### src/rtl/traffic_light_ctrl.sv
// -----------------------------------------------------------------------------
// traffic_light_ctrl
//
// Four-way intersection controller. North/south share one lamp head value and
// east/west share another. A free-running prescaler produces a timer tick
// every TICK_DIV clocks; each phase runs for a configured number of ticks.
//
// Features:
//   - Pedestrian request latch per axis. A latched request extends that
//     axis's green by PED_EXT ticks (once per green) and lights its walk lamp.
//   - Emergency preemption. The conflicting green is cut to yellow at once.
//     The next all-red leads to the requested green, which is then held for
//     as long as emerg_req stays high.
//   - Optional night flash, compiled in only when TL_NIGHT_FLASH_EN is
//     defined. Without the macro the FLASH phase is unreachable and
//     night_mode is ignored.
//
// Parameters:
//   TICK_DIV  clk cycles per timer tick (>= 1)
//   GREEN_T   green duration in ticks
//   YELLOW_T  yellow duration in ticks
//   ALLRED_T  all-red clearance in ticks
//   PED_EXT   extra green ticks for a served pedestrian request
//   CNT_W     phase timer width
//   A duration of 0 is treated as 1.
//
// Ports:
//   clk                     system clock, rising edge
//   reset                   asynchronous, active-high reset
//   ped_req_ns, ped_req_ew  pedestrian requests (level or pulse)
//   emerg_req, emerg_dir    preemption request; dir 0 = NS, 1 = EW
//   night_mode              flash request (needs TL_NIGHT_FLASH_EN)
//   north/south/east/west_light  {red, yellow, green} lamp drive
//   walk_ns, walk_ew        walk lamps
//   emerg_ack               preemption green is being held
//   state                   current phase code
// -----------------------------------------------------------------------------
module traffic_light_ctrl #(
   parameter int TICK_DIV = 1000,
   parameter int GREEN_T  = 8,
   parameter int YELLOW_T = 3,
   parameter int ALLRED_T = 2,
   parameter int PED_EXT  = 4,
   parameter int CNT_W    = 8
) (
   input  logic       clk,
   input  logic       reset,
   input  logic       ped_req_ns,
   input  logic       ped_req_ew,
   input  logic       emerg_req,
   input  logic       emerg_dir,
   input  logic       night_mode,
   output logic [2:0] north_light,
   output logic [2:0] south_light,
   output logic [2:0] east_light,
   output logic [2:0] west_light,
   output logic       walk_ns,
   output logic       walk_ew,
   output logic       emerg_ack,
   output logic [2:0] state
);

   typedef enum logic [2:0] {
      S_NS_G  = 3'd0,
      S_NS_Y  = 3'd1,
      S_AR_A  = 3'd2,
      S_EW_G  = 3'd3,
      S_EW_Y  = 3'd4,
      S_AR_B  = 3'd5,
      S_FLASH = 3'd6
   } phase_t;

   localparam logic [2:0] LAMP_R   = 3'b100;
   localparam logic [2:0] LAMP_Y   = 3'b010;
   localparam logic [2:0] LAMP_G   = 3'b001;
   localparam logic [2:0] LAMP_OFF = 3'b000;

   localparam int PRE_W = (TICK_DIV > 1) ? $clog2(TICK_DIV) : 1;
   localparam logic [PRE_W-1:0] L_PRE_TC = PRE_W'(TICK_DIV - 1);

   // Zero durations behave as one tick
   localparam int G_D  = (GREEN_T  < 1) ? 1 : GREEN_T;
   localparam int Y_D  = (YELLOW_T < 1) ? 1 : YELLOW_T;
   localparam int AR_D = (ALLRED_T < 1) ? 1 : ALLRED_T;

   localparam logic [CNT_W-1:0] L_G   = CNT_W'(G_D - 1);
   localparam logic [CNT_W-1:0] L_GX  = CNT_W'(G_D - 1 + PED_EXT);
   localparam logic [CNT_W-1:0] L_Y   = CNT_W'(Y_D - 1);
   localparam logic [CNT_W-1:0] L_AR  = CNT_W'(AR_D - 1);
   localparam logic [CNT_W-1:0] L_EXT = CNT_W'(PED_EXT);

   // State and control registers
   phase_t           r_state;
   logic [CNT_W-1:0] r_tmr;
   logic [PRE_W-1:0] r_pre;
   logic             r_ped_ns;
   logic             r_ped_ew;
   logic             r_ext;     // green already extended for pedestrians
   logic             r_emg;     // current green has been held by preemption
   logic             r_blink;   // flash lamps lit

   // Registered outputs
   logic [2:0]       r_ns_lamp;
   logic [2:0]       r_ew_lamp;
   logic             r_walk_ns;
   logic             r_walk_ew;
   logic             r_ack;

   // Next-state and helper signals
   phase_t           w_state_nxt;
   logic [CNT_W-1:0] w_tmr_nxt;
   logic [CNT_W-1:0] w_tmr_dec;
   logic [CNT_W-1:0] w_tick_v;
   logic             w_ped_ns_nxt;
   logic             w_ped_ew_nxt;
   logic             w_ext_nxt;
   logic             w_emg_nxt;
   logic             w_blink_nxt;
   logic             w_tick;
   logic             w_expire;
   logic             w_ew_axis;
   logic             w_own_ped;
   logic             w_pre_here;
   logic             w_pre_other;
   logic             w_leave_green;
   logic             w_enter_green;
   logic             w_green_axis;
   logic             w_night_go;
   logic [2:0]       w_ns_lamp;
   logic [2:0]       w_ew_lamp;
   logic             w_walk_ns_nxt;
   logic             w_walk_ew_nxt;
   logic             w_ack_nxt;

`ifdef TL_NIGHT_FLASH_EN
   assign w_night_go = night_mode;
`else
   logic w_unused_night;
   assign w_unused_night = night_mode;
   assign w_night_go     = 1'b0;
`endif

   assign w_tick    = (r_pre == L_PRE_TC);
   assign w_tick_v  = {{(CNT_W-1){1'b0}}, w_tick};
   assign w_tmr_dec = r_tmr - w_tick_v;
   assign w_expire  = w_tick && (r_tmr == '0);

   // Green-phase qualifiers; only meaningful while in NS_G or EW_G
   assign w_ew_axis   = (r_state == S_EW_G);
   assign w_own_ped   = w_ew_axis ? r_ped_ew : r_ped_ns;
   assign w_pre_here  = emerg_req && (emerg_dir == w_ew_axis);
   assign w_pre_other = emerg_req && (emerg_dir != w_ew_axis);

   // -------------------------------------------------------------------------
   // Next-state logic
   // -------------------------------------------------------------------------
   always_comb begin
      w_state_nxt   = r_state;
      w_tmr_nxt     = r_tmr;
      w_ext_nxt     = r_ext;
      w_emg_nxt     = r_emg;
      w_blink_nxt   = r_blink;
      w_ped_ns_nxt  = r_ped_ns | ped_req_ns;
      w_ped_ew_nxt  = r_ped_ew | ped_req_ew;
      w_leave_green = 1'b0;
      w_enter_green = 1'b0;
      w_green_axis  = 1'b0;

      case (r_state)
         S_NS_G, S_EW_G: begin
            if (w_pre_other) begin
               // Conflicting preemption cuts this green immediately
               w_leave_green = 1'b1;
            end else if (w_pre_here) begin
               // Held green: timer frozen until the request drops
               w_emg_nxt = 1'b1;
            end else if (r_emg) begin
               // Released hold: park the timer at 0 so the next tick exits
               if (w_expire) begin
                  w_leave_green = 1'b1;
               end else begin
                  w_tmr_nxt = '0;
               end
            end else if (w_own_ped && !r_ext) begin
               // Pending extension outranks a simultaneous expiry
               w_tmr_nxt = r_tmr + L_EXT - w_tick_v;
               w_ext_nxt = 1'b1;
            end else if (w_expire) begin
               w_leave_green = 1'b1;
            end else begin
               w_tmr_nxt = w_tmr_dec;
            end
         end

         S_NS_Y: begin
            if (w_expire) begin
               w_state_nxt = S_AR_A;
               w_tmr_nxt   = L_AR;
            end else begin
               w_tmr_nxt = w_tmr_dec;
            end
         end

         S_EW_Y: begin
            if (w_expire) begin
               w_state_nxt = S_AR_B;
               w_tmr_nxt   = L_AR;
            end else begin
               w_tmr_nxt = w_tmr_dec;
            end
         end

         S_AR_A, S_AR_B: begin
            if (w_expire) begin
               if (w_night_go && !emerg_req) begin
                  w_state_nxt = S_FLASH;
                  w_blink_nxt = 1'b1;
               end else begin
                  // A pending preemption picks the green; otherwise alternate
                  w_enter_green = 1'b1;
                  w_green_axis  = emerg_req ? emerg_dir : (r_state == S_AR_A);
               end
            end else begin
               w_tmr_nxt = w_tmr_dec;
            end
         end

`ifdef TL_NIGHT_FLASH_EN
         S_FLASH: begin
            if (emerg_req || !w_night_go) begin
               w_state_nxt = S_AR_B;
               w_tmr_nxt   = L_AR;
               w_blink_nxt = 1'b0;
            end else if (w_tick) begin
               w_blink_nxt = ~r_blink;
            end
         end
`endif

         default: begin
            w_state_nxt = S_AR_B;
            w_tmr_nxt   = L_AR;
            w_ext_nxt   = 1'b0;
            w_emg_nxt   = 1'b0;
            w_blink_nxt = 1'b0;
         end
      endcase

      if (w_leave_green) begin
         w_state_nxt = w_ew_axis ? S_EW_Y : S_NS_Y;
         w_tmr_nxt   = L_Y;
         w_ext_nxt   = 1'b0;
         w_emg_nxt   = 1'b0;
         // A served request is cleared; one never served survives.
         // A request on this very edge is kept for the next green.
         if (w_ew_axis) begin
            w_ped_ew_nxt = ped_req_ew | (r_ped_ew & (~r_ext | r_emg));
         end else begin
            w_ped_ns_nxt = ped_req_ns | (r_ped_ns & (~r_ext | r_emg));
         end
      end

      if (w_enter_green) begin
         w_state_nxt = w_green_axis ? S_EW_G : S_NS_G;
         w_emg_nxt   = emerg_req;
         w_ext_nxt   = !emerg_req && (w_green_axis ? r_ped_ew : r_ped_ns);
         w_tmr_nxt   = w_ext_nxt ? L_GX : L_G;
      end
   end

   // -------------------------------------------------------------------------
   // Output decode from the next state so registered lamps track state
   // -------------------------------------------------------------------------
   always_comb begin
      w_ns_lamp = LAMP_R;
      w_ew_lamp = LAMP_R;
      case (w_state_nxt)
         S_NS_G:  w_ns_lamp = LAMP_G;
         S_NS_Y:  w_ns_lamp = LAMP_Y;
         S_EW_G:  w_ew_lamp = LAMP_G;
         S_EW_Y:  w_ew_lamp = LAMP_Y;
         S_FLASH: begin
            w_ns_lamp = w_blink_nxt ? LAMP_Y : LAMP_OFF;
            w_ew_lamp = w_blink_nxt ? LAMP_Y : LAMP_OFF;
         end
         default: ;
      endcase
   end

   assign w_walk_ns_nxt = (w_state_nxt == S_NS_G) && w_ext_nxt && !w_emg_nxt;
   assign w_walk_ew_nxt = (w_state_nxt == S_EW_G) && w_ext_nxt && !w_emg_nxt;
   assign w_ack_nxt     = emerg_req &&
                          (((w_state_nxt == S_NS_G) && !emerg_dir) ||
                           ((w_state_nxt == S_EW_G) &&  emerg_dir));

   // -------------------------------------------------------------------------
   // Registers
   // -------------------------------------------------------------------------
   always_ff @(posedge clk or posedge reset) begin
      if (reset) begin
         r_state   <= S_AR_B;
         r_tmr     <= L_AR;
         r_pre     <= '0;
         r_ped_ns  <= 1'b0;
         r_ped_ew  <= 1'b0;
         r_ext     <= 1'b0;
         r_emg     <= 1'b0;
         r_blink   <= 1'b0;
         r_ns_lamp <= LAMP_R;
         r_ew_lamp <= LAMP_R;
         r_walk_ns <= 1'b0;
         r_walk_ew <= 1'b0;
         r_ack     <= 1'b0;
      end else begin
         // Prescaler runs freely, independent of phase changes
         r_pre     <= w_tick ? '0 : r_pre + PRE_W'(1);
         r_state   <= w_state_nxt;
         r_tmr     <= w_tmr_nxt;
         r_ped_ns  <= w_ped_ns_nxt;
         r_ped_ew  <= w_ped_ew_nxt;
         r_ext     <= w_ext_nxt;
         r_emg     <= w_emg_nxt;
         r_blink   <= w_blink_nxt;
         r_ns_lamp <= w_ns_lamp;
         r_ew_lamp <= w_ew_lamp;
         r_walk_ns <= w_walk_ns_nxt;
         r_walk_ew <= w_walk_ew_nxt;
         r_ack     <= w_ack_nxt;
      end
   end

   assign north_light = r_ns_lamp;
   assign south_light = r_ns_lamp;
   assign east_light  = r_ew_lamp;
   assign west_light  = r_ew_lamp;
   assign walk_ns     = r_walk_ns;
   assign walk_ew     = r_walk_ew;
   assign emerg_ack   = r_ack;
   assign state       = r_state;

endmodule

### config.mk
export PLATFORM = ihp-sg13g2
export DESIGN_NAME = traffic_light_ctrl
export DESIGN_NICKNAME = d
export VERILOG_FILES = /design/src/rtl/traffic_light_ctrl.sv
export SDC_FILE = /design/constraint.sdc
export NUM_CORES = 1
export LEC_CHECK = 0
export ABC_AREA = 1
export BUFFER_PORTS_ARGS = -buffer_cell sg13g2_buf_4
export CORE_ASPECT_RATIO = 0.75
export CORE_MARGIN = 18
export CORE_UTILIZATION = 62
export DETAILED_ROUTE_END_ITERATION = 8
export PLACE_DENSITY = 0.95
export RECOVER_POWER = 25
export SETUP_SLACK_MARGIN = 0.02
export SYNTH_ARGS = -nofsm -noshare
export SYNTH_HDL_FRONTEND = slang
export SYNTH_SLANG_ARGS = --single-unit
export TNS_END_PERCENT = 30
### constraint.sdc
create_clock -name clk -period 2.5 [get_ports clk]
set_input_delay 0.25 -clock clk [delete_from_list [all_inputs] [get_ports clk]]
set_output_delay 0.25 -clock clk [all_outputs]
set_load 0.005 [all_outputs]
==> qor.csv, run 1 <==
metric,value,unit
status,"finished, final reports clean",
wire_per_inst,21.70,um
drt_iter0_drc,203,
core.rowCount,17,
pre_cts_ws,0.4311,ns
power_frac_comb,0.030,
synth_area,3545,um2
ant_nets,0,
clk_latency,0.23,ns
drv_cap,0,
yosys_warnings,1,
grt_max_degree,9,
fp.dieW,123.3,um
p_sw_frac,0.1575,
yosysUniqueCellTypes,26,
internal-power,871.8,uW
overflow,0,
switchingPower,163.0,uW
antenna_found_initial,0,
endpoint_kind,flip-flop,
fin_util,0.7234,
die_y,101.5,um
final_nets,304,
clkPwrFrac,0.270,
start_util,0.6350,
crit_arrival,2.25,ns
cts.repair.resized,0,
setup_viol,0,
hpwlAfterDp,5124,um
slew_viol_final,0,
r2r-start,r_pre[0]$_DFF_PP0_,
required,2.60,ns
design_area,4039,um2
worstRegToRegCells,14,
path_common_cell,nand3_1,
syn-num-nets,270,
irDropWorstVdd,4586,uV
path_max_fanout,5,
p_per_area,256.2,nW/um2
cts.htree.levels,3,
hold_viol,0,
gp_congestion,0.4832,
synth-seq-cells,34,
leakage,0.1187,uW
numPortBuffers,23,
clk_pin_slew,0.04,ns
seq_area_frac_synth,0.4698,
p_seq_frac,0.700,
synth_area_leader_cell,dfrbpq_1,
antenna_cells,0,
worst_slack,0.3473,ns
synth.top_cells.by_area,"dfrbpq_1 47%, nand2_1 8.6%, nor2_1 7.8%",
drt_wl_total,6533,um
grt_pass1_vias,1787,
hp-start,ped_req_ew,
crit_type,reg2reg,
tap_cells,0,
clock-root-buffer,buf_4,
path_cells,nand2_1 > nor2b_2 > nand3_1 > nor3_2 > nand3_1 > nor3_2 > nand3_1 > nor2_2 > nand2_2 > a21oi_2 > nand3_1 > nand2_2 > nand2_2 > nor2_1,
cts_hold_buf,0,
holdCritPathClass,in2reg,
cts_tree,built,
drt_first_pass_iters,4,
grt_pass1_wl,10760,um
postCtsSetupRepairBufs,0,
syn_inst,263,
rsz0062_at_grt,false,
track_usage,0.07743,
dieArea,12520,um2
cpMaxStageDelayCell,nand3_1,
cts_sinks,34,
dpl_cell_area,3879,um2
fin_crit,2.153,ns
synth_area_per_cell,13.48,um2
synth_top_area_frac,0.4698,
drive_gt1_frac,0.1694,
startpoint,r_pre[0]$_DFF_PP0_,
drc_errors,0,
max_freq,464.5,MHz
worst_pin_slew,0.4904,ns
clockBufferDepth,2,
core-area,5583,um2
cts_buffers,9,
area_growth,13.92,%
cp-start-kind,flip-flop,
fanout_violations,0,
relSlewSlack,0.8044,
num_vias,1792,
finalClockSkew,0.007026,ns
fin_setup_tns,0,ns
ios,25,
min_path_cells,2,
final.period_utilization,0.8611,
viasPerCell,5.953,
cp_slowest_stage_delay,0.27,ns
==> through the flow <==
step                power (uW)  hold slack, ns  std cells
finish                    1035          0.1856        301
global route              1065          0.1604        301
CTS                       1036          0.1783        301
detailed placement       763.1          0.2716        286
global placement         761.7          0.2683        286
floorplan                751.4          0.2580        263
==> layout by cell type, fill, tap and decap left out, drive strengths merged <==
cell and count:
dfrbpq 34, buf 37, inv 50, nand4 4
a22oi 4, or2 1, nor3 12, o21ai 16
nand2b 3, xor2 1, and2 2, a21oi 15
nand3 16, nand2 53, dlygate4sd2 1, a21o 2
nand3b 2, nor2b 4, xnor2 3, and3 1
nor2 40
==> per-layer routing <==
layer	vias up	share of wire	wire length, um	track usage
Metal3	56	0.42	2764	0.1146
Metal1	936	-	-	-
Metal2	798	0.54	3544	0.2067
Metal4	2	0.034	220	0.0007477
Metal5	-	0.00046	3	0
==> power groups by stage <==
| stage | Clock [uW] | Combinational [uW] | Sequential [uW] |
|---|---|---|---|
| after global routing | 306 | 35.1 | 724 |
| after CTS | 280 | 30.8 | 724 |
| after global placement | 0 | 29.2 | 732 |
| final | 280 | 30.9 | 724 |
| after floorplan | 0 | 19.1 | 732 |
| after detailed placement | 0 | 30.5 | 733 |
==> worst max-delay path, delay by kind of cell (launching register included) <==
family / cells / cell delay [ns]
AND/OR/NAND/NOR: 13 / 1.74
flip-flops: 1 / 0.21
AO/OA/AOI/OAI: 1 / 0.08
==> synth_stat cells (all sizes together) <==
| cell | number |
|---|---|
| a21o | 2 |
| a21oi | 15 |
| a22oi | 4 |
| and2 | 2 |
| and3 | 1 |
| buf | 6 |
| dfrbpq | 34 |
| inv | 44 |
| nand2 | 53 |
| nand2b | 3 |
| nand3 | 16 |
| nand3b | 2 |
| nand4 | 4 |
| nor2 | 40 |
| nor2b | 4 |
| nor3 | 12 |
| o21ai | 16 |
| or2 | 1 |
| xnor2 | 3 |
| xor2 | 1 |
==> worst paths after layout <==
path	endpoint	slack, ns
max	walk_ew$_DFF_PP0_	0.35
min	r_ped_ew$_DFF_PP0_	0.19
max reg2reg	walk_ew$_DFF_PP0_	0.35
min reg2reg	r_pre[1]$_DFF_PP0_	0.27
max in group asynchronous	r_pre[4]$_DFF_PP0_	1.41
min in group asynchronous	state[1]$_DFF_PP0_	0.45
==> final cells by class <==
class / count / area, um2
clock buffer: 9 / 130.6
fill: 267 / 1544
multi-input combinational: 179 / 1591
clock inverter: 6 / 32.66
inverter: 44 / 241.3
timing repair buffer: 29 / 377.4
sequential: 34 / 1666
==> cells by family after synthesis <==
kind of cell              Yosys count  share of synthesized area
DFF                                34                     0.4698
buffers and inverters              50                    0.08035
AOI/OAI and AO/OA                  37                     0.1018
and+or+nand+nor                   138                     0.3316
xor gates and xnor gates            4                    0.01638
==> sequential cells by signal (all words and copies together), names as in the netlist <==
| name | cells |
|---|---|
| east_light | 3 |
| emerg_ack | 1 |
| north_light | 3 |
| r_emg | 1 |
| r_ext | 1 |
| r_ped_ew | 1 |
| r_ped_ns | 1 |
| r_pre | 10 |
| r_tmr | 8 |
| state | 3 |
| walk_ew | 1 |
| walk_ns | 1 |
(Power assumes the default switching activity.)
==> run 2: changes to the inputs <==
--- a/config.mk
+++ b/config.mk
@@ -7,12 +7,15 @@
 export LEC_CHECK = 0
 export ABC_AREA = 1
 export BUFFER_PORTS_ARGS = -buffer_cell sg13g2_buf_4
+export CELL_PAD_IN_SITES_DETAIL_PLACEMENT = 1
+export CELL_PAD_IN_SITES_GLOBAL_PLACEMENT = 1
 export CORE_ASPECT_RATIO = 0.75
 export CORE_MARGIN = 18
-export CORE_UTILIZATION = 62
+export CORE_UTILIZATION = 48
 export DETAILED_ROUTE_END_ITERATION = 8
 export PLACE_DENSITY = 0.95
 export RECOVER_POWER = 25
+export REMOVE_ABC_BUFFERS = 1
 export SETUP_SLACK_MARGIN = 0.02
 export SYNTH_ARGS = -nofsm -noshare
 export SYNTH_HDL_FRONTEND = slang
==> run 2 against run 1 <==
  * Core utilization decreased by 16 points
  * Largest cell class unchanged
  * Highest routed layer unchanged
  * Largest power group unchanged
  * Non-clock buffer count shrank 1
  * First-iteration DRC count down 26%
  * Critical path depth unchanged
  * Combinational power rose by 3%
==> qor.csv, run 2 (synthesized netlist as in run 1, its figures left out) <==
metric,value,unit
drc_errors,0,
finalClockSkew,0.005346,ns
antenna_cells,0,
multi_input_area,1591,um2
clk_latency,0.23,ns
required,2.60,ns
cp_slowest_stage_delay,0.30,ns
clockBufferDepth,2,
overflow,0,
start_util,0.4992,
top_regs,"r_pre (10), r_tmr (8)",
grt_max_degree,9,
gp_congestion,0.5063,
cts_hold_buf,0,
rsz0062_at_grt,false,
crit_type,reg2reg,
r2r-start,r_pre[0]$_DFF_PP0_,
cts.repair.resized,0,
slew_viol_final,0,
clock-root-buffer,buf_4,
worst_slack,0.3111,ns
hold_viol,0,
hpwlAfterDp,5418,um
holdCritPathClass,in2reg,
fanout_violations,0,
area_growth,13.72,%
mostFrequentLayoutCell,inv_1,
worstRegToRegCells,14,
num_vias,1808,
irDropWorstVdd,1633,uV
design_area,4032,um2
drt_iter0_drc,151,
startpoint,r_pre[0]$_DFF_PP0_,
reg2reg_to,walk_ew$_DFF_PP0_,
tap_cells,0,
power,1027,uW
antenna_found_initial,0,
relSlewSlack,0.8187,
pre_cts_ws,0.4052,ns
grt_pass1_vias,1890,
cts.htree.levels,3,
cp-start-kind,flip-flop,
viasPerCell,6.027,
endpoint,walk_ew$_DFF_PP0_,
final_nets,303,
drt_wl_total,7116,um
dieArea,14930,um2
status,"finished, final reports clean",
leakage,0.1736,uW
grt_pass1_wl,11400,um
final.period_utilization,0.8755,
cts_tree,built,
numPortBuffers,23,
max_freq,456.9,MHz
fill_cells,527,
regMostFlops,r_pre,
path_max_fanout,5,
largest_register_ffs,10,
fin_util,0.5677,
wire_per_inst,23.72,um
fin_setup_tns,0,ns
dpl_cell_area,3872,um2
cpMaxStageDelayCell,nand3_1,
drv_cap,0,
drt_first_pass_iters,4,
most-common-layout-cells,"49 x inv_1, 43 x nand2_1, 38 x nor2_1",
cts_sinks,34,
r2r_slack,0.31,ns
ant_nets,0,
cts_buffers,9,
fin_crit,2.189,ns
regArea,1666,um2
core-area,7102,um2
path_common_cell,nand3_1,
setup_viol,0,
die_y,110.4,um
clk_pin_slew,0.04,ns
core.rowCount,19,
drive_gt1_frac,0.1700,
worst_pin_slew,0.4545,ns
path_cells,nand2_1 > nor2b_2 > nand3_1 > nor3_2 > nand3_1 > nor3_2 > nand3_1 > nor2_2 > nand2_2 > a21oi_2 > nand3_1 > nand2_2 > nand2_2 > nor2_1,
crit_arrival,2.29,ns
postCtsSetupRepairBufs,0,
endpoint_kind,flip-flop,
track_usage,0.06938,
ios,25,
p_per_area,254.8,nW/um2
fp.dieW,135.2,um
## run 2: changes by cell type in the layout (fill, tap and decap cells not counted)
cell and delta:
buf_1 -1
## run 2: power breakdown
group	switching [uW]	total [uW]	internal (uW)
registers	2.29	725	722
logic	21.4	31.9	10.5
clock network	132	271	139
total	155	1030	872
## run 2: how the worst min path moves through the flow
| stage | from | endpoint | cells past startpoint |
|---|---|---|---|
| 6_report | ped_req_ew | r_ped_ew$_DFF_PP0_ | 2 |
| 3_3_place_gp | r_pre[1]$_DFF_PP0_ | r_pre[1]$_DFF_PP0_ | 1 |
| 5_1_grt | ped_req_ew | r_ped_ew$_DFF_PP0_ | 2 |
| 3_5_place_dp | r_pre[0]$_DFF_PP0_ | r_pre[0]$_DFF_PP0_ | 1 |
| 2_1_floorplan | r_pre[1]$_DFF_PP0_ | r_pre[1]$_DFF_PP0_ | 1 |
| 4_1_cts | ped_req_ew | r_ped_ew$_DFF_PP0_ | 2 |
## run 2: worst max-delay path, delay by kind of cell, from the launching register on
| kind | cells | cell delay, ns |
|---|---|---|
| simple gates | 13 | 1.77 |
| compound gates | 1 | 0.08 |
| flops | 1 | 0.22 |
## run 2: routing by layer
metal | wire, um | GRT usage
Metal5 | 48 | 0
Metal4 | 177 | 0
Metal3 | 3014 | 0.1065
Metal2 | 3875 | 0.1787
## run 2: cell type report
class | instances | area share
multi-input cells | 179 | 0.3947
clock buffers | 9 | 0.03240
inverters | 44 | 0.05986
repair buffers | 28 | 0.09181
clock inverters | 6 | 0.008101
flip-flops and latches | 34 | 0.4131
## run 2: through the flow
stage,std cells,hold WS [ns]
floorplan,257,0.2580
finish,300,0.1839
CTS,300,0.1713
detailed placement,285,0.2721
global route,300,0.1566
global placement,285,0.2687
==> run 3: changes to the inputs <==
--- a/config.mk
+++ b/config.mk
@@ -6,7 +6,7 @@
 export NUM_CORES = 1
 export LEC_CHECK = 0
 export ABC_AREA = 1
-export BUFFER_PORTS_ARGS = -buffer_cell sg13g2_buf_4
+export BUFFER_PORTS_ARGS = -buffer_cell sg13g2_buf_2
 export CELL_PAD_IN_SITES_DETAIL_PLACEMENT = 1
 export CELL_PAD_IN_SITES_GLOBAL_PLACEMENT = 1
 export CORE_ASPECT_RATIO = 0.75
@@ -15,7 +15,6 @@
 export DETAILED_ROUTE_END_ITERATION = 8
 export PLACE_DENSITY = 0.95
 export RECOVER_POWER = 25
-export REMOVE_ABC_BUFFERS = 1
 export SETUP_SLACK_MARGIN = 0.02
 export SYNTH_ARGS = -nofsm -noshare
 export SYNTH_HDL_FRONTEND = slang
==> run 3 against run 2 <==
  * First-iteration DRC count fell by 15%
  * Via count fell by 2.7%
  * Flip-flop and latch count did not move
  * Final area fell by 3.0%
  * Global-route usage barely moved
  * Sequential power barely moved
  * Power rose by 0.26%
  * Critical path type unchanged
==> qor.csv, run 3 (synthesized netlist as in run 1, its figures left out) <==
metric,value,unit
numPortBuffers,23,
fin_setup_tns,0,ns
cts_buffers,9,
fin_crit,2.225,ns
cts_sinks,34,
antenna_cells,0,
holdCritPathClass,in2reg,
crit_type,reg2reg,
regMostFlops,r_pre,
slew_viol_final,0,
wire_per_inst,23.41,um
pre_cts_ws,0.3130,ns
drt_iter0_drc,128,
drive_gt1_frac,0.1767,
r2r-start,r_pre[0]$_DFF_PP0_,
num_vias,1759,
min_path_cells,2,
fill_cells,511,
top_regs,"r_pre (10), r_tmr (8)",
ios,25,
cp-start-kind,flip-flop,
hold_viol,0,
finalClockSkew,0.005775,ns
cp_slowest_stage_delay,0.28,ns
largest_register_ffs,10,
cts.htree.levels,3,
clk_latency,0.23,ns
fp.dieW,135.2,um
worstRegToRegCells,14,
grt_max_degree,9,
max_freq,449.4,MHz
status,"finished, final reports clean",
drt_wl_total,7024,um
antenna_found_initial,0,
gp_congestion,0.4869,
area_growth,10.29,%
clk_pin_slew,0.04,ns
rsz0062_at_grt,false,
relSlewSlack,0.7625,
hp-start,ped_req_ew,
track_usage,0.06931,
grt_pass1_wl,11430,um
path_max_fanout,5,
die_y,110.4,um
viasPerCell,5.863,
final_nets,303,
endpoint_kind,flip-flop,
leakage,0.1823,uW
required,2.60,ns
ant_nets,0,
grt_pass1_vias,1861,
tap_cells,0,
start_util,0.4992,
startpoint,r_pre[0]$_DFF_PP0_,
crit_arrival,2.32,ns
p_per_area,263.4,nW/um2
core.rowCount,19,
clockBufferDepth,2,
path_cells,nand2_2 > nor2b_2 > nand3_1 > nor3_2 > nand3_1 > nor3_2 > nand3_1 > nor2_2 > nand2_2 > a21oi_2 > nand3_1 > nand2_2 > nand2_2 > nor2_1,
worst_slack,0.2747,ns
fanout_violations,0,
drc_errors,0,
mostFrequentLayoutCell,inv_1,
cts.repair.resized,0,
clock-root-buffer,buf_4,
drv_cap,0,
postCtsSetupRepairBufs,0,
core-area,7102,um2
cpMaxStageDelayCell,nand3_1,
final.period_utilization,0.8901,
drt_first_pass_iters,4,
cts_hold_buf,0,
worst_pin_slew,0.5956,ns
hpwlAfterDp,5516,um
overflow,0,
irDropWorstVdd,2363,uV
dieArea,14930,um2
cts_tree,built,
setup_viol,0,
most-common-layout-cells,"49 x inv_1, 42 x nand2_1, 38 x nor2_1",
[run 3: changes by cell type in the layout (fill, tap and decap cells not counted), sizes merged]
cell	before	now
buf	36	37
dlygate4sd2	1	0
[run 3: path summary, 6_finish.rpt]
path / endpoint / slack (ns)
worst max-delay path: walk_ew$_DFF_PP0_ / 0.27
worst min-delay path: r_ped_ew$_DFF_PP0_ / 0.18
worst max register to register: walk_ew$_DFF_PP0_ / 0.27
worst min register to register: r_pre[1]$_DFF_PP0_ / 0.28
max in group asynchronous: r_pre[4]$_DFF_PP0_ / 1.61
min in group asynchronous: state[1]$_DFF_PP0_ / 0.35
[run 3: stage by stage]
step | instances | utilization | instance area (um2) | power (uW) | hold WS, ns
6_report | 300 | 0.5506 | 3910 | 1030 | 0.1836
5_1_grt | 300 | 0.5506 | 3910 | 1067 | 0.1576
4_1_cts | 300 | 0.5506 | 3910 | 1037 | 0.1739
3_5_place_dp | 285 | 0.5276 | 3747 | 761.8 | 0.2707
3_3_place_gp | 285 | 0.5276 | 3747 | 760.3 | 0.2680
2_1_floorplan | 263 | - | 3545 | 751.4 | 0.2580
[run 3: per-layer routing]
layer,vias up,global-route usage,wire [um]
Metal1,932,-,-
Metal4,0,0,161
Metal5,-,0,0
Metal2,799,0.1740,3812
Metal3,28,0.1099,3049
[run 3: area by class of cell]
cell class,instances,area [um2],area share
clock buffers,9,130.6,0.03341
clock inverters,6,32.66,0.008353
inverters,44,241.3,0.06172
multi-input cells,179,1595,0.4079
flip-flops and latches,34,1666,0.4260
repair buffers,28,244.9,0.06265
[run 3: critical path, delay by kind of cell (launching register included)]
kind / cells / cell delay [ns]
flip-flops: 1 / 0.22
AND/OR/NAND/NOR: 13 / 1.82
AO/OA/AOI/OAI: 1 / 0.07
[run 3: power breakdown]
group          switching [uW]  internal [uW]
logic                    20.3           8.96
clock network             137            139
registers                2.19            722
